Note: the PDK is modified. The flow below ran on ASAP7 with modified .lib files, in which the cells' delays, pin capacitances and power were randomly rescaled. The results are therefore not those of the original ASAP7. The other PDK files (.lef, .gds, wire RC) are unchanged.

**config.mk**
```make
export PLATFORM = asap7
export DESIGN_NAME = risc_v_mike_gpio_ctrl
export DESIGN_NICKNAME = d
export VERILOG_FILES = /design/src/rtl/risc_v_mike_gpio_ctrl.sv
export SDC_FILE = /design/constraint.sdc
export NUM_CORES = 1
export LEC_CHECK = 0
export ABC_AREA = 1
export BC_NLDM_LIB_FILES = /design/modified/asap7sc7p5t_AO_RVT_FF_nldm_211120.lib /design/modified/asap7sc7p5t_INVBUF_RVT_FF_nldm_220122.lib /design/modified/asap7sc7p5t_OA_RVT_FF_nldm_211120.lib /design/modified/asap7sc7p5t_SIMPLE_RVT_FF_nldm_211120.lib /design/modified/asap7sc7p5t_SEQ_RVT_FF_nldm_220123.lib
export BUFFER_PORTS_ARGS = -buffer_cell BUFx2_ASAP7_75t_R
export CORE_MARGIN = 1.5
export CORE_UTILIZATION = 54
export CORNER = BC
export DETAILED_ROUTE_END_ITERATION = 12
export GPL_TIMING_DRIVEN = 0
export PLACE_DENSITY = 0.86
export SLEW_MARGIN = 20
export SYNTH_ARGS = -nofsm -noshare
export SYNTH_HDL_FRONTEND = slang
export SYNTH_SLANG_ARGS = --single-unit
```
**constraint.sdc**
```tcl
# times in ps, capacitances in fF
create_clock -name clk -period 160 [get_ports clk]
set_input_delay 32 -clock clk [delete_from_list [all_inputs] [get_ports clk]]
set_output_delay 32 -clock clk [all_outputs]
set_load 10 [all_outputs]
```
**src/rtl/risc_v_mike_gpio_ctrl.sv**
```systemverilog
// ---------------------------------------------------------------------------
// risc_v_mike_gpio_ctrl
// Memory-mapped multi-port GPIO controller for the risc_v_mike core. It
// provides per-pin direction, synchronised inputs, edge-detect interrupts
// with write-1-to-clear status, and one level interrupt to the core.
//
// Word address layout: {port_idx, reg_off[2:0]}
//   0 OUT (RW)   1 DIR (RW, 1=output)   2 IN (RO)   3 IRQ_EN (RW)
//   4 IRQ_RISE (RW)   5 IRQ_FALL (RW)   6 IRQ_STAT (R/W1C)   7 reserved
//
// Ports
//   clk            core clock
//   rst            asynchronous active-low reset
//   bus_we/bus_re  single-cycle write / read strobes
//   bus_addr       word address
//   bus_wdata      write data, low PORT_WIDTH bits used
//   bus_rdata      registered read data, zero-extended, held between reads
//   bus_rvalid     high for one cycle, one cycle after bus_re
//   gpio_port_in   raw asynchronous pins, port p at [p*PORT_WIDTH +: PORT_WIDTH]
//   gpio_port_out  OUT register per pin
//   gpio_port_oe   DIR register per pin
//   irq            OR of every IRQ_STAT bit
// ---------------------------------------------------------------------------
module risc_v_mike_gpio_ctrl #(
   parameter int NUM_PORTS   = 4,
   parameter int PORT_WIDTH  = 8,
   parameter int SYNC_STAGES = 2,
   parameter int ADDR_WIDTH  = 8
) (
   input  logic                            clk,
   input  logic                            rst,
   input  logic                            bus_we,
   input  logic                            bus_re,
   input  logic [ADDR_WIDTH-1:0]           bus_addr,
   input  logic [31:0]                     bus_wdata,
   output logic [31:0]                     bus_rdata,
   output logic                            bus_rvalid,
   input  logic [NUM_PORTS*PORT_WIDTH-1:0] gpio_port_in,
   output logic [NUM_PORTS*PORT_WIDTH-1:0] gpio_port_out,
   output logic [NUM_PORTS*PORT_WIDTH-1:0] gpio_port_oe,
   output logic                            irq
);

   localparam int TOTAL_W = NUM_PORTS * PORT_WIDTH;
   localparam int IDX_W   = ADDR_WIDTH - 3;

   localparam logic [2:0] OFF_OUT  = 3'd0;
   localparam logic [2:0] OFF_DIR  = 3'd1;
   localparam logic [2:0] OFF_IN   = 3'd2;
   localparam logic [2:0] OFF_EN   = 3'd3;
   localparam logic [2:0] OFF_RISE = 3'd4;
   localparam logic [2:0] OFF_FALL = 3'd5;
   localparam logic [2:0] OFF_STAT = 3'd6;

   // Register file, one entry per port
   logic [PORT_WIDTH-1:0] out_r      [NUM_PORTS];
   logic [PORT_WIDTH-1:0] dir_r      [NUM_PORTS];
   logic [PORT_WIDTH-1:0] irq_en_r   [NUM_PORTS];
   logic [PORT_WIDTH-1:0] irq_rise_r [NUM_PORTS];
   logic [PORT_WIDTH-1:0] irq_fall_r [NUM_PORTS];
   logic [PORT_WIDTH-1:0] irq_stat_r [NUM_PORTS];
   logic [PORT_WIDTH-1:0] irq_stat_next_s [NUM_PORTS];

   // Input synchroniser chain and edge history
   logic [TOTAL_W-1:0] sync_r [SYNC_STAGES];
   logic [TOTAL_W-1:0] prev_r;
   logic [TOTAL_W-1:0] in_s;
   logic [TOTAL_W-1:0] en_flat_s;
   logic [TOTAL_W-1:0] rise_cfg_flat_s;
   logic [TOTAL_W-1:0] fall_cfg_flat_s;
   logic [TOTAL_W-1:0] stat_flat_s;
   logic [TOTAL_W-1:0] set_s;

   // Bus decode
   logic [IDX_W-1:0]      port_idx_s;
   logic [2:0]            reg_off_s;
   logic [PORT_WIDTH-1:0] wdata_s;
   logic [NUM_PORTS-1:0]  port_sel_s;
   logic [NUM_PORTS-1:0]  wr_out_s;
   logic [NUM_PORTS-1:0]  wr_dir_s;
   logic [NUM_PORTS-1:0]  wr_en_s;
   logic [NUM_PORTS-1:0]  wr_rise_s;
   logic [NUM_PORTS-1:0]  wr_fall_s;
   logic [NUM_PORTS-1:0]  wr_stat_s;
   logic [PORT_WIDTH-1:0] rd_val_s;
   logic [31:0]           rd_word_s;
   logic                  wdata_unused_s;

   assign port_idx_s = bus_addr[ADDR_WIDTH-1:3];
   assign reg_off_s  = bus_addr[2:0];
   assign wdata_s    = bus_wdata[PORT_WIDTH-1:0];
   // Upper write-data bits are architecturally ignored
   assign wdata_unused_s = ^bus_wdata;

   // One-hot port select; an index at or beyond NUM_PORTS selects nothing,
   // which makes such writes no-ops and such reads return zero
   always_comb begin
      port_sel_s = '0;
      for (int unsigned p = 0; p < NUM_PORTS; p++) begin
         if (32'(port_idx_s) == p) begin
            port_sel_s[p] = 1'b1;
         end else begin
            port_sel_s[p] = 1'b0;
         end
      end
   end

   // Per-register write strobes
   always_comb begin
      wr_out_s  = '0;
      wr_dir_s  = '0;
      wr_en_s   = '0;
      wr_rise_s = '0;
      wr_fall_s = '0;
      wr_stat_s = '0;
      for (int p = 0; p < NUM_PORTS; p++) begin
         wr_out_s[p]  = bus_we & port_sel_s[p] & (reg_off_s == OFF_OUT);
         wr_dir_s[p]  = bus_we & port_sel_s[p] & (reg_off_s == OFF_DIR);
         wr_en_s[p]   = bus_we & port_sel_s[p] & (reg_off_s == OFF_EN);
         wr_rise_s[p] = bus_we & port_sel_s[p] & (reg_off_s == OFF_RISE);
         wr_fall_s[p] = bus_we & port_sel_s[p] & (reg_off_s == OFF_FALL);
         wr_stat_s[p] = bus_we & port_sel_s[p] & (reg_off_s == OFF_STAT);
      end
   end

   assign in_s = sync_r[SYNC_STAGES-1];

   // Flatten per-port configuration so edge detection works on whole vectors
   always_comb begin
      en_flat_s       = '0;
      rise_cfg_flat_s = '0;
      fall_cfg_flat_s = '0;
      stat_flat_s     = '0;
      gpio_port_out   = '0;
      gpio_port_oe    = '0;
      for (int p = 0; p < NUM_PORTS; p++) begin
         en_flat_s[p*PORT_WIDTH +: PORT_WIDTH]       = irq_en_r[p];
         rise_cfg_flat_s[p*PORT_WIDTH +: PORT_WIDTH] = irq_rise_r[p];
         fall_cfg_flat_s[p*PORT_WIDTH +: PORT_WIDTH] = irq_fall_r[p];
         stat_flat_s[p*PORT_WIDTH +: PORT_WIDTH]     = irq_stat_r[p];
         gpio_port_out[p*PORT_WIDTH +: PORT_WIDTH]   = out_r[p];
         gpio_port_oe[p*PORT_WIDTH +: PORT_WIDTH]    = dir_r[p];
      end
   end

   // Edge events qualified by the per-pin enables
   assign set_s = en_flat_s & (((in_s & ~prev_r) & rise_cfg_flat_s) |
                               ((~in_s & prev_r) & fall_cfg_flat_s));

   // Status next state: a new event overrides a same-cycle W1C on that bit
   always_comb begin
      for (int p = 0; p < NUM_PORTS; p++) begin
         irq_stat_next_s[p] = (irq_stat_r[p] & ~({PORT_WIDTH{wr_stat_s[p]}} & wdata_s))
                            | set_s[p*PORT_WIDTH +: PORT_WIDTH];
      end
   end

   assign irq = |stat_flat_s;

   // Read mux: addressed register value before any same-cycle write
   always_comb begin
      rd_val_s = '0;
      for (int p = 0; p < NUM_PORTS; p++) begin
         logic [PORT_WIDTH-1:0] port_val_v;
         case (reg_off_s)
            OFF_OUT:  port_val_v = out_r[p];
            OFF_DIR:  port_val_v = dir_r[p];
            OFF_IN:   port_val_v = in_s[p*PORT_WIDTH +: PORT_WIDTH];
            OFF_EN:   port_val_v = irq_en_r[p];
            OFF_RISE: port_val_v = irq_rise_r[p];
            OFF_FALL: port_val_v = irq_fall_r[p];
            OFF_STAT: port_val_v = irq_stat_r[p];
            default:  port_val_v = '0;
         endcase
         rd_val_s = rd_val_s | ({PORT_WIDTH{port_sel_s[p]}} & port_val_v);
      end
   end

   // Zero-extend the selected value to the bus width
   always_comb begin
      rd_word_s = '0;
      rd_word_s[PORT_WIDTH-1:0] = rd_val_s;
   end

   // Input synchroniser chain and one-cycle edge history
   always_ff @(posedge clk or negedge rst) begin
      if (!rst) begin
         for (int s = 0; s < SYNC_STAGES; s++) begin
            sync_r[s] <= '0;
         end
         prev_r <= '0;
      end else begin
         sync_r[0] <= gpio_port_in;
         for (int s = 1; s < SYNC_STAGES; s++) begin
            sync_r[s] <= sync_r[s-1];
         end
         prev_r <= in_s;
      end
   end

   // Configuration and status registers
   always_ff @(posedge clk or negedge rst) begin
      if (!rst) begin
         for (int p = 0; p < NUM_PORTS; p++) begin
            out_r[p]      <= '0;
            dir_r[p]      <= '0;
            irq_en_r[p]   <= '0;
            irq_rise_r[p] <= '0;
            irq_fall_r[p] <= '0;
            irq_stat_r[p] <= '0;
         end
      end else begin
         for (int p = 0; p < NUM_PORTS; p++) begin
            if (wr_out_s[p])  out_r[p]      <= wdata_s;
            if (wr_dir_s[p])  dir_r[p]      <= wdata_s;
            if (wr_en_s[p])   irq_en_r[p]   <= wdata_s;
            if (wr_rise_s[p]) irq_rise_r[p] <= wdata_s;
            if (wr_fall_s[p]) irq_fall_r[p] <= wdata_s;
            irq_stat_r[p] <= irq_stat_next_s[p];
         end
      end
   end

   // Registered read response; data holds while no read is returning
   always_ff @(posedge clk or negedge rst) begin
      if (!rst) begin
         bus_rdata  <= 32'h0000_0000;
         bus_rvalid <= 1'b0;
      end else begin
         bus_rvalid <= bus_re;
         if (bus_re) begin
            bus_rdata <= rd_word_s;
         end
      end
   end

endmodule

```
**asap7_excerpts/config.mk**
```make
# From asap7/config.mk (excerpt)
# A value set with ?= is a default, which the design's own settings replace.
export DONT_USE_CELLS          = *x1p*_ASAP7* *xp*_ASAP7*
export DONT_USE_CELLS          += SDF* ICG*
export MIN_ROUTING_LAYER       ?= M2
export MIN_CLK_ROUTING_LAYER   ?= M4
export MAX_ROUTING_LAYER       ?= M7
```
**asap7_excerpts/tech.lef**
```lef
# From asap7/lef/asap7_tech_1x_201209.lef (excerpt)
LAYER M1
  TYPE ROUTING ;
  DIRECTION VERTICAL ;
  PITCH 0.036 ;
  WIDTH 0.018 ;
END M1
LAYER M2
  TYPE ROUTING ;
  DIRECTION HORIZONTAL ;
  WIDTH 0.018 ;
  PITCH 0.045 0.036 ;
END M2
LAYER M3
  TYPE ROUTING ;
  DIRECTION VERTICAL ;
  PITCH 0.036 ;
  WIDTH 0.018 ;
END M3
LAYER M4
  TYPE ROUTING ;
  DIRECTION HORIZONTAL ;
  PITCH 0.048 ;
  WIDTH 0.024 ;
END M4
LAYER M5
  TYPE ROUTING ;
  DIRECTION VERTICAL ;
  PITCH 0.048 ;
  WIDTH 0.024 ;
END M5
LAYER M6
  TYPE ROUTING ;
  DIRECTION HORIZONTAL ;
  PITCH 0.064 ;
  WIDTH 0.032 ;
END M6
LAYER M7
  TYPE ROUTING ;
  DIRECTION VERTICAL ;
  PITCH 0.064 ;
  WIDTH 0.032 ;
  TYPE ROUTING ;
  DIRECTION VERTICAL ;
END M7
# From asap7/lef/asap7sc7p5t_28_R_1x_220121a.lef (excerpt)
SITE asap7sc7p5t
  CLASS CORE ;
  SIZE 0.054 BY 0.270 ;
END asap7sc7p5t
```
**asap7_excerpts/setRC.tcl**
```tcl
# From asap7/setRC.tcl (excerpt)
# kohm/um and fF/um, for estimates until the routed wires are extracted.
set_layer_rc -layer M2 -resistance 4.62311E-02 -capacitance 1.84542E-01
set_layer_rc -layer M3 -resistance 3.63251E-02 -capacitance 1.53955E-01
set_layer_rc -layer M4 -resistance 2.03083E-02 -capacitance 1.89434E-01
set_layer_rc -layer M5 -resistance 1.93005E-02 -capacitance 1.71593E-01
set_layer_rc -layer M6 -resistance 1.18619E-02 -capacitance 1.76146E-01
set_layer_rc -layer M7 -resistance 1.25311E-02 -capacitance 1.47030E-01
set_wire_rc -signal -resistance 3.23151E-02 -capacitance 1.73323E-01
set_wire_rc -clock -resistance 5.13971E-02 -capacitance 1.44549E-01
```
**asap7_excerpts/modified/cells.lib**
```liberty
/* modified .lib: these are not the original PDK's values */
/* Excerpt of the modified library that the flow read. It holds, for a selection of cell families,
   the type with the most total area after synthesis (run 1). It also covers part of the worst setup
   path after synthesis (run 1). Delay tables are given for some arcs of that path, cut to the rows
   and columns near its slews and loads. Of an arc's conditions, only those that set its delay on
   the path are kept. The other tables are samples, cut to their first index points. Units and
   nominal conditions, the same in each file, are given once. Everything else is left out. */
/* /design/modified/asap7sc7p5t_AO_RVT_FF_nldm_211120.lib (modified) */
library (asap7sc7p5t_AO_RVT_FF_nldm_211120) {
  delay_model : table_lookup;
  capacitive_load_unit (1,ff);
  leakage_power_unit : "1pW";
  time_unit : "1ps";
  voltage_unit : "1V";
  nom_voltage : 0.77;
  lu_table_template (delay_template_7x7_x1) {
    variable_1 : input_net_transition;
    variable_2 : total_output_net_capacitance;
  }
  cell (AO21x1_ASAP7_75t_R) {
    area : 0.08748;
    leakage_power () {
      value : 93.4972;
    }
    pin (Y) {
      direction : output;
      function : "(A1 * A2) + (B)";
      timing () {
        related_pin : "A1";
        timing_sense : positive_unate;
        timing_type : combinational;
        cell_rise (delay_template_7x7_x1) {
          index_1 ("5, 10");
          index_2 ("0.72, 1.44, 2.88");
          values ( \
            "16.1202, 19.094, 24.4206", \
            "17.268, 20.2467, 25.5662" \
          );
        }
      }
    }
    pin (A1) {
      direction : input;
      capacitance : 0.613808;
    }
    pin (A2) {
      direction : input;
      capacitance : 0.627831;
    }
    pin (B) {
      direction : input;
      capacitance : 0.628118;
    }
  }
}
/* /design/modified/asap7sc7p5t_INVBUF_RVT_FF_nldm_220122.lib (modified) */
library (asap7sc7p5t_INVBUF_RVT_FF_nldm_211120) {
  lu_table_template (delay_template_7x7_x1) {
    variable_1 : input_net_transition;
    variable_2 : total_output_net_capacitance;
  }
  cell (BUFx2_ASAP7_75t_R) {
    area : 0.0729;
    leakage_power () {
      value : 86.1088;
    }
    pin (Y) {
      direction : output;
      function : "A";
    }
    pin (A) {
      direction : input;
      capacitance : 0.530879;
    }
  }
  cell (BUFx4f_ASAP7_75t_R) {
    area : 0.11664;
    pin (Y) {
      direction : output;
      function : "A";
      timing () {
        related_pin : "A";
        timing_sense : positive_unate;
        timing_type : combinational;
        cell_rise (delay_template_7x7_x1) {
          index_1 ("20, 40");
          index_2 ("11.52, 23.04");
          values ( \
            "16.7253, 22.4106", \
            "19.4196, 25.1254" \
          );
        }
      }
    }
    pin (A) {
      direction : input;
      capacitance : 1.00275;
    }
  }
  cell (INVx1_ASAP7_75t_R) {
    area : 0.04374;
    leakage_power () {
      value : 18.2651;
    }
    pin (Y) {
      direction : output;
      function : "!A";
      timing () {
        related_pin : "A";
        timing_sense : negative_unate;
        timing_type : combinational;
        cell_rise (delay_template_7x7_x1) {
          index_1 ("5, 10, 20");
          index_2 ("0.72, 1.44");
          values ( \
            "3.86104, 5.32916", \
            "4.9598, 6.57931", \
            "6.51475, 8.66595" \
          );
        }
      }
    }
    pin (A) {
      direction : input;
      capacitance : 0.793111;
    }
  }
}
/* /design/modified/asap7sc7p5t_OA_RVT_FF_nldm_211120.lib (modified) */
library (asap7sc7p5t_OA_RVT_FF_nldm_211120) {
  lu_table_template (delay_template_7x7_x1) {
    variable_1 : input_net_transition;
    variable_2 : total_output_net_capacitance;
  }
  cell (OA21x2_ASAP7_75t_R) {
    area : 0.10206;
    pin (Y) {
      direction : output;
      function : "(A1 * B) + (A2 * B)";
      timing () {
        related_pin : "B";
        timing_sense : positive_unate;
        timing_type : combinational;
        when : "(A1 * !A2)";
        cell_rise (delay_template_7x7_x1) {
          index_1 ("10, 20, 40");
          index_2 ("1.44, 2.88");
          values ( \
            "13.711, 15.7504", \
            "15.1453, 17.1818", \
            "17.3704, 19.4601" \
          );
        }
      }
    }
    pin (A1) {
      direction : input;
      capacitance : 0.766763;
    }
    pin (A2) {
      direction : input;
      capacitance : 0.804128;
    }
    pin (B) {
      direction : input;
      capacitance : 0.789038;
    }
  }
  cell (OAI21x1_ASAP7_75t_R) {
    area : 0.11664;
    leakage_power () {
      value : 68.6809;
    }
    pin (Y) {
      direction : output;
      function : "(!A1 * !A2) + (!B)";
    }
    pin (A1) {
      direction : input;
      capacitance : 1.53662;
    }
    pin (A2) {
      direction : input;
      capacitance : 1.33786;
    }
    pin (B) {
      direction : input;
      capacitance : 1.70982;
    }
  }
}
/* /design/modified/asap7sc7p5t_SIMPLE_RVT_FF_nldm_211120.lib (modified) */
library (asap7sc7p5t_SIMPLE_RVT_FF_nldm_250407) {
  lu_table_template (delay_template_7x7) {
    variable_1 : input_net_transition;
    variable_2 : total_output_net_capacitance;
  }
  power_lut_template (power_template_7x7) {
    variable_1 : input_transition_time;
    variable_2 : total_output_net_capacitance;
  }
  cell (AND4x1_ASAP7_75t_R) {
    area : 0.10206;
    cell_leakage_power : 41.9858;
    leakage_power () {
      value : 41.9858;
    }
    pin (Y) {
      direction : output;
      function : "(A * B * C * D)";
      timing () {
        related_pin : "A";
        timing_sense : positive_unate;
        timing_type : combinational;
        cell_rise (delay_template_7x7) {
          index_1 ("5, 10, 20");
          index_2 ("0.72, 1.44");
          values ( \
            "21.6991, 24.9883", \
            "23.0188, 26.3065", \
            "25.9727, 29.2456" \
          );
        }
      }
    }
    pin (A) {
      direction : input;
      capacitance : 0.782532;
    }
    pin (B) {
      direction : input;
      capacitance : 0.730492;
    }
    pin (C) {
      direction : input;
      capacitance : 0.728412;
    }
    pin (D) {
      direction : input;
      capacitance : 0.749767;
    }
  }
  cell (NAND2x1_ASAP7_75t_R) {
    area : 0.08748;
    cell_leakage_power : 79.5949;
    leakage_power () {
      value : 79.5949;
    }
    pin (Y) {
      direction : output;
      function : "(!A) + (!B)";
      timing () {
        related_pin : "B";
        timing_sense : negative_unate;
        timing_type : combinational;
        cell_rise (delay_template_7x7) {
          index_1 ("10, 20");
          index_2 ("0.72, 1.44, 2.88");
          values ( \
            "5.77486, 7.33813, 10.2787", \
            "7.43419, 9.5016, 12.776" \
          );
        }
      }
      internal_power () {
        related_pin : "B";
        rise_power (power_template_7x7) {
          index_1 ("5, 10");
          index_2 ("0.72, 1.44");
          values ( \
            "0.3082, 0.336963", \
            "0.281097, 0.306051" \
          );
        }
      }
    }
    pin (A) {
      direction : input;
      capacitance : 1.06819;
    }
    pin (B) {
      direction : input;
      capacitance : 1.06974;
    }
  }
  cell (NAND2x2_ASAP7_75t_R) {
    area : 0.1458;
    pin (Y) {
      direction : output;
      function : "(!A) + (!B)";
      timing () {
        related_pin : "B";
        timing_sense : negative_unate;
        timing_type : combinational;
        cell_rise (delay_template_7x7) {
          index_1 ("20, 40");
          index_2 ("5.76, 11.52");
          values ( \
            "12.8893, 18.6702", \
            "16.9817, 23.7573" \
          );
        }
      }
    }
    pin (A) {
      direction : input;
      capacitance : 2.0781;
    }
    pin (B) {
      direction : input;
      capacitance : 2.19954;
    }
  }
  cell (NOR2x1_ASAP7_75t_R) {
    area : 0.08748;
    cell_leakage_power : 26.1476;
    leakage_power () {
      value : 26.1476;
    }
    pin (Y) {
      direction : output;
      function : "(!A * !B)";
      internal_power () {
        related_pin : "B";
        rise_power (power_template_7x7) {
          index_1 ("5, 10, 20");
          index_2 ("0.72, 1.44");
          values ( \
            "0.501188, 0.512771", \
            "0.488311, 0.497916", \
            "0.486035, 0.490909" \
          );
        }
      }
    }
    pin (A) {
      direction : input;
      capacitance : 1.01318;
    }
    pin (B) {
      direction : input;
      capacitance : 1.0269;
    }
  }
  cell (NOR2x2_ASAP7_75t_R) {
    area : 0.1458;
    pin (Y) {
      direction : output;
      function : "(!A * !B)";
      timing () {
        related_pin : "A";
        timing_sense : negative_unate;
        timing_type : combinational;
        cell_fall (delay_template_7x7) {
          index_1 ("10, 20");
          index_2 ("5.76, 11.52, 23.04");
          values ( \
            "11.8225, 17.6765, 29.2753", \
            "14.5236, 20.4211, 32.033" \
          );
        }
      }
    }
    pin (A) {
      direction : input;
      capacitance : 1.96073;
    }
    pin (B) {
      direction : input;
      capacitance : 2.07072;
    }
  }
  cell (OR4x1_ASAP7_75t_R) {
    area : 0.10206;
    cell_leakage_power : 45.0715;
    leakage_power () {
      value : 45.0715;
    }
    pin (Y) {
      direction : output;
      function : "(A) + (B) + (C) + (D)";
      timing () {
        related_pin : "A";
        timing_sense : positive_unate;
        timing_type : combinational;
        cell_rise (delay_template_7x7) {
          index_1 ("5, 10");
          index_2 ("0.72, 1.44, 2.88");
          values ( \
            "7.65252, 9.23256, 12.1958", \
            "8.74593, 10.3279, 13.2998" \
          );
        }
      }
    }
    pin (A) {
      direction : input;
      capacitance : 0.637222;
    }
    pin (B) {
      direction : input;
      capacitance : 0.595236;
    }
    pin (C) {
      direction : input;
      capacitance : 0.593964;
    }
    pin (D) {
      direction : input;
      capacitance : 0.61153;
    }
  }
  cell (TIEHIx1_ASAP7_75t_R) {
    area : 0.04374;
    cell_leakage_power : 0.795658;
    leakage_power () {
      value : 0.795658;
    }
    pin (H) {
      direction : output;
      function : "1";
    }
  }
}
/* /design/modified/asap7sc7p5t_SEQ_RVT_FF_nldm_220123.lib (modified) */
library (asap7sc7p5t_SEQ_RVT_FF_nldm_220123) {
  lu_table_template (delay_template_7x7) {
    variable_1 : input_net_transition;
    variable_2 : total_output_net_capacitance;
  }
  power_lut_template (passive_power_template_7x1) {
    variable_1 : input_transition_time;
  }
  cell (DFFASRHQNx1_ASAP7_75t_R) {
    area : 0.37908;
    leakage_power () {
      value : 213.552;
    }
    pin (QN) {
      direction : output;
      function : "IQN";
      timing () {
        related_pin : "CLK";
        timing_sense : non_unate;
        timing_type : rising_edge;
        cell_rise (delay_template_7x7) {
          index_1 ("5, 10, 20");
          index_2 ("0.72, 1.44");
          values ( \
            "27.7079, 30.3569", \
            "28.8443, 31.5007", \
            "30.8751, 33.5319" \
          );
        }
      }
    }
    pin (CLK) {
      direction : input;
      capacitance : 0.493089;
      internal_power () {
        when : "(!D * !RESETN * !SETN * !QN)";
        rise_power (passive_power_template_7x1) {
          index_1 ("5, 10, 20");
          values ( \
            "0.324465, 0.31977, 0.315223" \
          );
        }
      }
    }
    pin (D) {
      direction : input;
      capacitance : 0.61096;
    }
    pin (RESETN) {
      direction : input;
      capacitance : 0.786851;
    }
    pin (SETN) {
      direction : input;
      capacitance : 1.14117;
    }
    ff (IQN,IQNN) {
      clear : "!SETN";
      clocked_on : "CLK";
      next_state : "!D";
      preset : "!RESETN";
    }
  }
}
```
(results with the modified .lib)
# Word-level counts from Yosys, hierarchy flattened
# Cells that the tools add are included.
# W data, S select, Z words.
[totals] n_memories=0 inputBits=76 register_bits=297 mem_bits_ro=0 ramBits=0 output_inout_bits=98 elab_cells=108 latch_bits=0
[op_classes] eq_ne=9 n_shift=0 muxes=8 div=0 n_reduce_logical=3 addsub=0 multipliers=0 magnitude_cmp=0 n_bitwise=59
[ops] operator="$pmux W8 S7" count=4
[ops] operator="$and A32 B32 Y32" count=5
[ops] operator="$and A8 B8 Y8" count=12
[ops] operator="$not A32 Y32" count=2
[ops] operator="$or A8 B8 Y8" count=7
[ops] operator="$not A8 Y8" count=4
[ops] operator="$or A32 B32 Y32" count=1
[ops] operator="$reduce_or A32 Y1" count=1
[ops] operator="$and A1 B1 Y1" count=28
[ops] operator="$eq A5 B2 Y1 const B" count=2
[ops] operator="$eq A3 B3 Y1 const B" count=3
[ops] operator="$eq A3 B2 Y1 const B" count=2
[ops] operator="$eq A5 B1 Y1 const B" count=1
[ops] operator="$logic_not A5 Y1" count=1
[ops] operator="$mux W1" count=4
[ops] operator="$eq A3 B1 Y1 const B" count=1
[ops] operator="$logic_not A3 Y1" count=1

# Logic depth before layout (Yosys ltp)
# Gate-level depths: netlist (run 1).
[logic_depth] depth_word=8 mapped_depth=11 depth_no_buf=9

# Least setup slack after synthesis (run 1)
# OpenSTA, ideal clock, no wires.
[synth_path] kind="input-to-reg" startpoint="input port bus_addr[1]" endpoint="register irq_rise_r[6] in the netlist's numbering" path_buffers=3 arrival_ps=156.1 setup_ps=10.9 setup_slack_ps=-7.0 t_required_ps=149.1 path_stages=8 path_cell_list="BUFx3 -> NOR2x2 -> NAND2x2 -> BUFx4f -> NOR2x2 -> BUFx3 -> NAND2x1 -> OA21x2"
[synth_between] elab_chain_len=2
[synth_rtl] element="start: declaration" line="34" source="input logic [ADDR_WIDTH-1:0] bus_addr,"
[synth_rtl] element="$eq A3 B3 Y1" line="120" source="wr_rise_s[p] = bus_we & port_sel_s[p] & (reg_off_s == OFF_RISE);"
[synth_rtl] element="$and A1 B1 Y1" line="120"
[synth_rtl] element="end signal: indexed assignment" line="217" source="if (wr_rise_s[p]) irq_rise_r[p] <= wdata_s;"
[synth_rtl] element="end: declaration" line="59" source="logic [PORT_WIDTH-1:0] irq_rise_r [NUM_PORTS];"
# Every way passes these cells.
# A chain may end at the register's enable or synchronous reset.

# Final worst setup path (run 1)
[layout_path] startpoint="register irq_stat_r[14] in the netlist's numbering" endpoint="output port irq"
[layout_between] elab_chain_len=1
[layout_rtl] element="start: declaration" line="61" source="logic [PORT_WIDTH-1:0] irq_stat_r [NUM_PORTS];"
[layout_rtl] element="start signal: indexed assignment" line="219" source="irq_stat_r[p] <= irq_stat_next_s[p];"
[layout_rtl] element="$reduce_or A32 Y1" line="158" source="assign irq = |stat_flat_s;"
[layout_rtl] element="end: declaration" line="41" source="output logic irq"
# Every way passes these cells.

# The excerpt's cells in the synthesized netlist (run 1)
[synth_cell_usage] cell_type="DFFASRHQNx1" count=297 area_um2=112.587
[synth_cell_usage] cell_type="NOR2x1" count=236 area_um2=20.645
[synth_cell_usage] cell_type="NAND2x1" count=176 area_um2=15.396
[synth_cell_usage] cell_type="OAI21x1" count=104 area_um2=12.131
[synth_cell_usage] cell_type="INVx1" count=207 area_um2=9.054
[synth_cell_usage] cell_type="OA21x2" count=86 area_um2=8.777
[synth_cell_usage] cell_type="AO21x1" count=77 area_um2=6.736
[synth_cell_usage] cell_type="OR4x1" count=58 area_um2=5.919
[synth_cell_usage] cell_type="BUFx2" count=81 area_um2=5.905
[synth_cell_usage] cell_type="NOR2x2" count=23 area_um2=3.353
[synth_cell_usage] cell_type="NAND2x2" count=12 area_um2=1.750
[synth_cell_usage] cell_type="AND4x1" count=10 area_um2=1.021
[synth_cell_usage] cell_type="BUFx4f" count=6 area_um2=0.700
[synth_cell_usage] cell_type="TIEHIx1" count=1 area_um2=0.044
[synth_cell_usage] cell_type="other types (14)" count=204 area_um2=27.600
[synth_cell_usage] cell_type="all cells" count=1578 area_um2=231.618

# Worst setup path after synthesis (run 1), arc by arc
# OpenSTA, ideal clock, no wires.
[synth_launch] kind="input-to-reg" port_arrival_ps=32.0
[synth_arcs] cell_type="BUFx3" arc="A -> Y" edges="rise -> rise" input_slew_ps=0.0 fanout=10 load_fF=10.21 cell_delay_ps=13.7
[synth_arcs] cell_type="NOR2x2" arc="A -> Y" edges="rise -> fall" input_slew_ps=17.0 fanout=8 load_fF=12.84 cell_delay_ps=20.9
[synth_arcs] cell_type="NAND2x2" arc="B -> Y" edges="fall -> rise" input_slew_ps=31.9 fanout=9 load_fF=10.18 cell_delay_ps=20.2
[synth_arcs] cell_type="BUFx4f" arc="A -> Y" edges="rise -> rise" input_slew_ps=27.5 fanout=10 load_fF=12.01 cell_delay_ps=18.0
[synth_arcs] cell_type="NOR2x2" arc="A -> Y" edges="rise -> fall" input_slew_ps=15.6 fanout=7 load_fF=7.06 cell_delay_ps=14.7
[synth_arcs] cell_type="BUFx3" arc="A -> Y" edges="fall -> fall" input_slew_ps=20.5 fanout=10 load_fF=9.11 cell_delay_ps=17.6
[synth_arcs] cell_type="NAND2x1" arc="B -> Y" edges="fall -> rise" input_slew_ps=13.4 fanout=1 load_fF=0.79 cell_delay_ps=6.5
[synth_arcs] cell_type="OA21x2" arc="B -> Y" edges="rise -> rise" input_slew_ps=10.1 fanout=1 load_fF=0.61 cell_delay_ps=12.5
[synth_capture] arrival_ps=156.1 t_required_ps=149.1 setup_slack_ps=-7.0

(results with the modified .lib)
==> implementation parameters, run 1 <==
Parameter                              Value

Routing
  Routed wire length    5654 um
  Total vias in the final route    16,580
  Routed vias/inst    7.065
  Iteration count of the initial detailed-routing pass    5
  DRC marker count from the first detailed-route iteration    473
  Post-route ant nets    0
  Per-cell routed wire length    2.409 um
  Remaining design rule violation count    0

Yosys
  Primary FF master, synth    DFFASRHQNx1_ASAP7_75t_R
  Post-synthesis simple-gate area fraction    30.25%
  Synth top area share    48.61%
  Post-synth top area cell    DFFASRHQNx1_ASAP7_75t_R
  Dominant combinational cell family by area after synthesis    simple AND/OR/NAND/NOR gates
  Parity-gate share of the synthesized area counting xor and xnor cells    0%
  Fraction of the yosys area taken by sequential cells    48.61%
  Most frequently used cell type in the post-synthesis netlist    DFFASRHQNx1_ASAP7_75t_R
  Yosys warnings    1
  Compound-gate portion of the synthesized area    13.42%
  Cell types with the largest area share after synthesis    DFFASRHQNx1_ASAP7_75t_R 49%, NOR2x1_ASAP7_75t_R 8.9%, NAND2x1_ASAP7_75t_R 6.6%
  Distinct cells, synth    28
  Area of the mapped netlist    231.6 um^2
  Avg Inst Size Synth    0.1468 um^2
  Number of synthesized register bits    297
  Proportion of register bits with asynchronous set or reset after synthesis    100.0%
  Post-synthesis share of cell area spent on full adders, half adders and majority gates    0%
  Synthesized instance count    1,578
  Most frequent cells after synthesis    297 x DFFASRHQNx1_ASAP7_75t_R, 236 x NOR2x1_ASAP7_75t_R, 207 x INVx1_ASAP7_75t_R

Critical path
  Element type at the critical path end    output pin
  Depth of the worst register-to-register path    7
  CP cell instances    AND4x1, AND4x1, NAND2x1, BUFx6f
  Largest stage delay on the critical path    40 ps
  Most prevalent standard cell on the critical path    AND4x1_ASAP7_75t_R
  Crit path DAT    173 ps
  Startpoint-to-endpoint class of the critical path    flop to output pin
  Critical-path top delay cell    DFFASRHQNx1_ASAP7_75t_R
  Critical path launch point    irq_stat_r[14]$_DFF_PN0_
  Critical Path Start Type    flop
  Crit Reg-Reg Startpoint    irq_stat_r[14]$_DFF_PN0_
  Maximum fanout along the worst path    2
  Data required, critical path    128 ps

Finish
  Final nets    2,245
  Count of filler cells inserted in the layout    2,031
  Synthesis-to-finish area growth    19.68%
  Ratio of cells with drive above 1 in the final layout    25.10%
  Area of combinational cells with multiple inputs    101.3 um^2
  Core utilization of the finished layout    65.32%
  Footprint of the flip-flops and latches    112.6 um^2
  Number of antenna diodes    0

Timing
  Post-route clock skew    3.690 ps
  Fmax    4879 MHz
  Slew at the pin closest to its max-slew limit    243.9 ps
  Crit path time final    205.0 ps
  Final hold vios    0
  Setup TNS    -44.95 ps
  RSZ-0062 raised after global routing    yes
  Setup-violating endpoint count in the final report    1
  Max-slew violations    0
  Post-layout worst setup margin    -44.95 ps
  Slew headroom    23.77%
  Period utilization    128.1%

Outcome
  Outcome    complete, but fails checks
  Failing checks    negative setup slack

GRT
  Pin count of the biggest net entering global routing    119
  Total global routing track utilization    12.03%
  Gr ovfl total    0
  Number of global-route vias before repair    15,100
  First-pass GRT wire length    8503 um

Placed design
  Pre-CTS worst setup slack    -30.21 ps
  Hpwl dp    4268 um
  GP Congestion    0.6752
  Number of port buffers    121

Die
  Core Footprint    424.4 um^2
  Core Rows    76
  DIE WIDTH    23.71 um
  Number of ports placed on the die boundary    174
  Floorplan die area    562.2 um^2
  Starting density of the core    54.58%
  Die outline height    23.71 um

Clock tree
  Skew-Pair Late Insertion Delay    51 ps
  Clock buffer depth    3
  Number of levels the H-tree was split into    2
  Root buffer cell    BUFx4_ASAP7_75t_R
  Clk sinks    297
  TritonCTS clock tree    done
  Clock buffer count from CTS    37
  Clock transition at the registers of the reported paths    9 ps

Pwr
  VDD IR-drop max    9.111 mV
  Leak    132.2 nW
  Power per Cell Area    21,810 nW/um^2

Flow run
  Number of maximum-capacitance violations    0

Hold path
  Min-Delay Path Class    primary input to async pin
-- worst max-delay path: cells and delay by family, from the launching register on --
family,cells,cell delay [ps]
flip-flops,1,40
buffers and inverters,1,12
AND/OR/NAND/NOR,3,67
-- power by group --
group	switching (mW)	leakage, nW	internal (mW)	total, mW
Clock	0.985	7.14	1.24	2.22
Sequential	0.168	39.9	2.38	2.55
Combinational	0.848	85.1	0.429	1.28
Total	2.00	132	4.04	6.05
-- registers in the layout, summed over array words and instances (netlist names) --
name,cells
irq_stat_r,32
sync_r,32
irq_rise_r,32
gpio_port_oe,32
en_flat_s,32
bus_rvalid,1
prev_r,32
in_s,32
bus_rdata,8
fall_cfg_flat_s,32
gpio_port_out,32
-- placed cells by master, fill, tap and decap left out, drive strengths merged --
cell type  instances
NOR2             259
OAI21            104
DFFASRHQN        297
OR4               58
NAND2            188
INV              217
AND4              10
BUF              398
NAND3             65
AO21              93
TIEHI            297
OA21              86
OR2                2
AOI21              8
TIELO             24
NOR3              56
OAI22              6
OR3               19
AND3               8
-- cell families after synthesis --
family,Yosys count
simple gates,665
flops,297
buf+inv,317
other cells,2
compound gates,297
-- per-layer routing --
layer / track usage [%] / wire (um)
M7: 0.1300 / 6
M2: 27.44 / 1695
M3: 24.15 / 2715
M5: 3.369 / 248
M6: 0.01090 / 8
M4: 4.122 / 979
-- final cells by class --
type / instances / area share (%)
clock inverters: 4 / 0.09468
tie cells: 321 / 5.065
multi-input cells: 962 / 36.53
flip-flops and latches: 297 / 40.62
clock buffers: 61 / 3.130
plain buffers: 104 / 3.093
repair buffers: 233 / 6.475
inverters: 213 / 3.398
well taps: 152 / 1.599
-- per-stage QoR --
stage / power, mW / cells / hold WS, ps / cell area [um^2]
4_1_cts: 6.037 / 2347 / 0.8723 / 277.2
3_5_place_dp: 3.789 / 2172 / 23.11 / 260.1
5_1_grt: 6.199 / 2347 / 0.09175 / 277.2
2_1_floorplan: 3.512 / 1897 / 19.32 / 245.9
6_report: 6.046 / 2347 / 1.505 / 277.2
3_3_place_gp: 3.795 / 2170 / 23.03 / 259.1
-- final timing paths --
kind | slack, ps | end
setup reg to reg | 26 | bus_rdata[6]$_DFFE_PN0P_
max in group asynchronous | 33 | irq_rise_r[21]$_DFFE_PN0P_
hold reg to reg | 22 | in_s[21]$_DFF_PN0_
hold / removal | 2 | gpio_port_oe[26]$_DFFE_PN0P_
setup / recovery | -45 | irq
min in group clk | 5 | sync_r[56]$_DFF_PN0_
-- timing repair --
action,CTS,global route
resized for setup,3,0
endpoints found under the hold margin,108,0
setup buffers,6,0
endpoints found under the setup margin,1,1
pin swaps,3,2
hold buffers,104,0
Note: power is estimated with default switching activity, not from simulation.
==> inputs of run 2 (changes only) <==
--- a/config.mk
+++ b/config.mk
@@ -11,3 +11,3 @@
 export CORE_MARGIN = 1.5
-export CORE_UTILIZATION = 54
+export CORE_UTILIZATION = 55
 export CORNER = BC
@@ -15,3 +15,3 @@
 export GPL_TIMING_DRIVEN = 0
-export PLACE_DENSITY = 0.86
+export PLACE_DENSITY = 0.85
 export SLEW_MARGIN = 20
==> constraint.sdc (replaced) <==
# times in ps, capacitances in fF
create_clock -name clk -period 200 [get_ports clk]
set_input_delay 30 -clock clk [delete_from_list [all_inputs] [get_ports clk]]
set_output_delay 30 -clock clk [all_outputs]
set_load 10 [all_outputs]
(results with the modified .lib)
==> implementation parameters, run 2 (same netlist as run 1, synthesis figures left out) <==
Parameter                              Value

Finish
  Final nets    2,277 (+1.4%)
  Area of combinational cells with multiple inputs    101.1 um^2 (-0.12%)
  Number of antenna diodes    0 (unchanged)
  Synthesis-to-finish area growth    20.30%
  Count of non-filler cells in the finished layout    2,374 (+1.2%)
  Commonest non-fill, non-tap cell in the layout    BUFx2_ASAP7_75t_R
  Ratio of cells with drive above 1 in the final layout    25.99% (+0.89 points)
  Core utilization of the finished layout    67.23% (+1.9 points)
  Footprint of the flip-flops and latches    112.6 um^2 (unchanged)
  Count of filler cells inserted in the layout    2,053 (+1.1%)
  Commonest cells after routing, fill and taps aside    343 x BUFx2_ASAP7_75t_R, 297 x DFFASRHQNx1_ASAP7_75t_R, 297 x TIEHIx1_ASAP7_75t_R

Placed design
  Hpwl dp    4310 um (+0.98%)
  Pre-CTS worst setup slack    6.731 ps (+36.94 ps)
  GP Congestion    0.6344 (-6.0%)
  Number of port buffers    121 (unchanged)
  Instance count after placement with tap cells included    2,171 (-0.046%)

Die
  Starting density of the core    55.89% (+1.3 points)
  Die outline height    23.52 um (-0.80%)
  Core Rows    75 (-1.3%)
  Number of ports placed on the die boundary    174 (unchanged)
  Core Footprint    414.4 um^2 (-2.3%)
  Floorplan die area    553.2 um^2 (-1.6%)
  DIE WIDTH    23.52 um (-0.80%)

Pwr
  Power per Cell Area    17,180 nW/um^2 (-21%)
  Switching portion of total power    33.46% (+0.36 points)
  Sequential share of power    42.6% (+0.5 points)
  Total power    4.787 mW (-21%)
  VDD IR-drop max    6.436 mV (-29%)
  Switching pwr    1.602 mW (-20%)
  Proportion of power drawn by combinational gates    21.6% (+0.5 points)
  Leak    132.7 nW (+0.41%)
  Clock network power share    35.8% (-0.9 points)
  P_int    3.185 mW (-21%)

Timing
  Slew at the pin closest to its max-slew limit    175.7 ps (-68.21 ps)
  Final hold vios    0 (unchanged)
  Crit path time final    202.4 ps
  Max-slew violations    0 (unchanged)
  Post-layout worst setup margin    -2.388 ps (+42.57 ps)
  Post-route clock skew    3.625 ps (-0.06536 ps)
  Period utilization    101.2%
  RSZ-0062 raised after global routing    yes
  Slew headroom    45.08% (+21 points)
  Setup-violating endpoint count in the final report    1 (unchanged)
  Setup TNS    -2.388 ps (+42.57 ps)
  Fmax    4941 MHz

Clock tree
  TritonCTS clock tree    done
  Number of levels the H-tree was split into    2 (unchanged)
  Skew-Pair Late Insertion Delay    52 ps (about the same)
  Clk sinks    297 (unchanged)
  Root buffer cell    BUFx4_ASAP7_75t_R
  Clock buffer count from CTS    38 (+2.7%)
  Clock buffer depth    3 (unchanged)
  Clock transition at the registers of the reported paths    8 ps (about the same)

GRT
  Pin count of the biggest net entering global routing    90 (-24%)
  Gr ovfl total    0 (unchanged)
  First-pass GRT wire length    8600 um (+1.1%)
  Total global routing track utilization    12.36% (+0.34 points)
  Number of global-route vias before repair    15,110 (+0.013%)

Outcome
  Outcome    complete, but fails checks
  Failing checks    negative setup slack

Routing
  Routed vias/inst    7.010 (-0.78%)
  Routed wire length    5739 um (+1.5%)
  Per-cell routed wire length    2.417 um (+0.35%)
  DRC marker count from the first detailed-route iteration    381 (-19%)
  Remaining design rule violation count    0 (unchanged)
  Post-route ant nets    0 (unchanged)
  Total vias in the final route    16,640 (+0.36%)
  Iteration count of the initial detailed-routing pass    6 (+1)

Hold path
  Min-Delay Path Class    primary input to flop
  Worst-case hold path end point    sync_r[54]$_DFF_PN0_
  Hold wc startpoint    gpio_port_in[22]
  Hold Crit Depth    4

Critical path
  Most prevalent standard cell on the critical path    AND4x1_ASAP7_75t_R
  Crit path DAT    172 ps (about the same)
  Largest stage delay on the critical path    40 ps (about the same)
  Startpoint-to-endpoint class of the critical path    flop to output pin
  Critical-path top delay cell    DFFASRHQNx1_ASAP7_75t_R
  Data required, critical path    170 ps (+42 ps)
  Maximum fanout along the worst path    3 (+1)
  Element type at the critical path end    output pin
  Crit Reg-Reg Startpoint    irq_stat_r[14]$_DFF_PN0_
  Reg2Reg Setup Slack    72 ps (+45 ps)
  Critical Path Start Type    flop
  Depth of the worst register-to-register path    7 (unchanged)
  Endpoint of the lowest-slack register-to-register path    bus_rdata[6]$_DFFE_PN0P_
  CP cell instances    AND4x1, AND4x1, NAND2x1, BUFx6f

Flow run
  Number of maximum-capacitance violations    0 (unchanged)
[run 2: cell types whose count changed in the layout (fill, tap and decap cells not counted)]
cell	previous run	this run
INVx2_ASAP7_75t_R	7	10
BUFx16f_ASAP7_75t_R	0	3
NAND2x1_ASAP7_75t_R	174	176
BUFx3_ASAP7_75t_R	21	20
BUFx4f_ASAP7_75t_R	20	13
BUFx6f_ASAP7_75t_R	9	7
BUFx24_ASAP7_75t_R	2	0
NAND2x2_ASAP7_75t_R	14	12
INVx3_ASAP7_75t_R	3	2
BUFx2_ASAP7_75t_R	307	343
[run 2: power by group through the flow]
stage / Sequential, mW / Combinational, mW / Clock (mW)
floorplan: 2.04 / 0.768 / 0
global placement: 2.08 / 0.951 / 0
detailed placement: 2.06 / 0.970 / 0
CTS: 2.04 / 1.02 / 1.72
global route: 2.04 / 1.07 / 1.79
finish: 2.04 / 1.03 / 1.71
[run 2: metrics by stage]
step	hold WS, ps	instance area [um^2]
CTS	0.004899	277.9
floorplan	17.32	245.6
global placement	23.08	258.8
finish	3.178	278.6
global route	0.01243	278.6
detailed placement	23.16	259.8
[run 2: area by class of cell]
cell class,instances,area share [%]
multi-input cells,962,36.30
tie cells,321,5.039
repair buffers,264,7.268
clock inverters,6,0.1308
plain buffers,104,3.009
flip-flops and latches,297,40.41
inverters,213,3.380
well taps,150,1.570
clock buffers,57,2.899
[run 2: what timing repair did]
item | in CTS | in global routing
endpoints found under the hold margin | 93 | 13
setup buffers | 8 | 0
setup endpoints to repair | 1 | 1
hold buffers | 122 | 10
pin swaps | 2 | 1
gates resized for setup | 3 | 0
[run 2: worst max-delay path, delay by kind of cell (launching register included)]
| family | cells | cell delay [ps] |
|---|---|---|
| and+or+nand+nor | 3 | 66 |
| DFF | 1 | 40 |
| buffers and inverters | 1 | 13 |
[run 2: layer usage]
layer,share of wire (%),track usage [%],routed length (um),vias up
M7,0,0,0,-
M6,0.14,0.1643,8,0
M5,4.0,3.482,229,2
M4,17,3.651,960,212
M3,49,25.02,2793,1499
M2,30,28.59,1747,8980
M1,-,-,-,5948
[run 2: worst max-delay path by stage]
stage	start	end	slack, ps	cells after the start
finish	irq_stat_r[23]$_DFF_PN0_	irq	-2	4
global placement	rst	gpio_port_oe[5]$_DFFE_PN0P_	-128	1
floorplan	bus_addr[1]	irq_rise_r[6]$_DFFE_PN0P_	35	8
CTS	irq_stat_r[14]$_DFF_PN0_	irq	-5	4
global route	irq_stat_r[14]$_DFF_PN0_	irq	-8	4
detailed placement	bus_addr[1]	irq_rise_r[6]$_DFFE_PN0P_	7	8
==> inputs of run 3 (changes only) <==
Settings changed: CORE_ASPECT_RATIO from default to 2.
(results with the modified .lib)
==> implementation parameters, run 3 (same netlist as run 1, synthesis figures left out) <==
Parameter                              Value

Outcome
  Outcome    complete, but fails checks
  Failing checks    negative setup slack

GRT
  Pin count of the biggest net entering global routing    95 (+5.6%)
  Gr ovfl total    0 (unchanged)
  First-pass GRT wire length    8945 um (+4.0%)
  Total global routing track utilization    12.99% (+0.63 points)
  Number of global-route vias before repair    15,180 (+0.50%)

Routing
  Routed wire length    6111 um (+6.5%)
  Iteration count of the initial detailed-routing pass    6 (unchanged)
  Per-cell routed wire length    2.575 um (+6.5%)
  Wire length on M2    1644 um (-5.9%)
  DRC marker count from the first detailed-route iteration    393 (+3.1%)
  Detail Route M4 WL    751 um (-22%)
  Post-route ant nets    0 (unchanged)
  M3 Wirelength    3313 um (+19%)
  Routed vias/inst    7.000 (-0.14%)
  Remaining design rule violation count    0 (unchanged)
  Total vias in the final route    16,610 (-0.18%)

Placed design
  Number of port buffers    121 (unchanged)
  Pre-CTS worst setup slack    9.214 ps (+2.484 ps)
  Hpwl dp    4667 um (+8.3%)
  GP Congestion    0.6441 (+1.5%)

Pwr
  VDD IR-drop max    9.723 mV (+51%)
  Total power    4.661 mW (-2.6%)
  Leak    130.7 nW (-1.5%)
  Power per Cell Area    16,860 nW/um^2 (-1.8%)

Clock tree
  Clock buffer count from CTS    16 (-58%)
  TritonCTS clock tree    done
  Clock transition at the registers of the reported paths    11 ps (+3 ps)
  Number of levels the H-tree was split into    1 (-1)
  Skew-Pair Late Insertion Delay    49 ps (-4 ps)
  Clock buffer depth    3 (unchanged)
  Clk sinks    297 (unchanged)
  Root buffer cell    BUFx8_ASAP7_75t_R

Die
  Core Rows    107 (+43%)
  Core Footprint    418.1 um^2 (+0.88%)
  Starting density of the core    55.40% (-0.49 points)
  DIE WIDTH    17.51 um (-26%)
  Die outline height    32.02 um (+36%)
  Number of ports placed on the die boundary    174 (unchanged)
  Floorplan die area    560.7 um^2 (+1.3%)

Critical path
  CP cell instances    AND4x1, AND4x1, NAND2x1, BUFx6f
  Startpoint-to-endpoint class of the critical path    flop to output pin
  Largest stage delay on the critical path    39 ps (about the same)
  Element type at the critical path end    output pin
  Data required, critical path    170 ps (about the same)
  Maximum fanout along the worst path    3 (unchanged)
  Critical Path Start Type    flop
  Critical-path top delay cell    DFFASRHQNx1_ASAP7_75t_R
  Crit path DAT    172 ps (about the same)
  Most prevalent standard cell on the critical path    AND4x1_ASAP7_75t_R

Finish
  Synthesis-to-finish area growth    19.34%
  Commonest cells after routing, fill and taps aside    304 x BUFx2_ASAP7_75t_R, 297 x DFFASRHQNx1_ASAP7_75t_R, 297 x TIEHIx1_ASAP7_75t_R
  Ratio of cells with drive above 1 in the final layout    23.81% (-2.2 points)
  Commonest non-fill, non-tap cell in the layout    BUFx2_ASAP7_75t_R
  Number of antenna diodes    0 (unchanged)
  Final nets    2,225 (-2.3%)

Flow run
  Number of maximum-capacitance violations    0 (unchanged)

Timing
  Post-route clock skew    5.230 ps (+1.605 ps)
  Crit path time final    201.6 ps (-0.7602 ps)
  Hold_ws    3.358 ps (+0.1796 ps)
  Setup-violating endpoint count in the final report    1 (unchanged)
  Post-layout worst setup margin    -1.627 ps (+0.7602 ps)
  Slew at the pin closest to its max-slew limit    233.4 ps (+57.64 ps)
  Max-slew violations    0 (unchanged)
  Slew headroom    27.07% (-18 points)
  RSZ-0062 raised after global routing    yes
  Period utilization    100.8% (-0.38 points)
  Fmax    4960 MHz (+0.38%)
  Final hold vios    0 (unchanged)

Hold path
  Min-Delay Path Class    primary input to flop
==> run 3: worst paths after layout <==
kind	slack (ps)	cells after the start	end	startpoint
max in group asynchronous	73	5	sync_r[51]$_DFF_PN0_	rst
worst min-delay path	3	2	irq_rise_r[19]$_DFFE_PN0P_	bus_wdata[3]
min in group asynchronous	5	3	fall_cfg_flat_s[0]$_DFFE_PN0P_	rst
worst max register to register	71	7	bus_rdata[6]$_DFFE_PN0P_	irq_stat_r[14]$_DFF_PN0_
worst min register to register	20	1	in_s[27]$_DFF_PN0_	sync_r[59]$_DFF_PN0_
worst max-delay path	-2	4	irq	irq_stat_r[24]$_DFF_PN0_
==> run 3: final cells by class <==
type,count,area (um^2)
clock buffer,23,5.992
timing repair buffer,234,18.02
sequential,297,112.6
fill,2020,141.7
inverter,213,9.419
buffer,104,8.384
clock inverter,5,0.5832
tie,321,14.04
multi-input combinational,962,101.2
tap,214,6.240
==> run 3: layer usage <==
layer / GRT usage (%) / vias to the layer above / share of wire [%]
M3: 29.44 / 1410 / 54
M7: 0.1179 / - / 0.098
M4: 2.778 / 231 / 12
M6: 0 / 2 / 0.11
M5: 5.341 / 8 / 6.3
M2: 25.34 / 9129 / 27
M1: - / 5831 / -
==> run 3: report_power, final <==
| group | total, mW | leakage (nW) | switching, mW | internal [mW] |
|---|---|---|---|---|
| Clock | 1.60 | 6.09 | 0.798 | 0.801 |
| Sequential | 2.03 | 39.9 | 0.137 | 1.89 |
| Combinational | 1.03 | 84.7 | 0.688 | 0.342 |
| Total | 4.66 | 131 | 1.62 | 3.04 |
==> run 3: what timing repair did <==
item / 4_1_cts / 5_1_grt
pin swaps: 4 / 0
setup buffers: 3 / 4
hold endpoints to repair: 74 / 0
hold buffers: 103 / 0
gates resized for setup: 4 / 0
endpoints found under the setup margin: 1 / 1
==> run 3: critical path: cells and delay by family (launching register included) <==
family / cells / cell delay (ps)
simple gates: 3 / 70
flops: 1 / 39
buf+inv: 1 / 12
==> run 3: per-stage QoR <==
stage                     instances  TNS, ps  instance area [um^2]  utilization (%)
final                          2373   -1.627                 276.4            66.11
after global routing           2373   -6.071                 276.4            66.11
after CTS                      2369   -4.221                 276.1            66.03
after detailed placement       2235        0                 261.6            62.58
after global placement         2232   -29706                 260.6            62.34
after floorplan                1897        0                 245.6                -
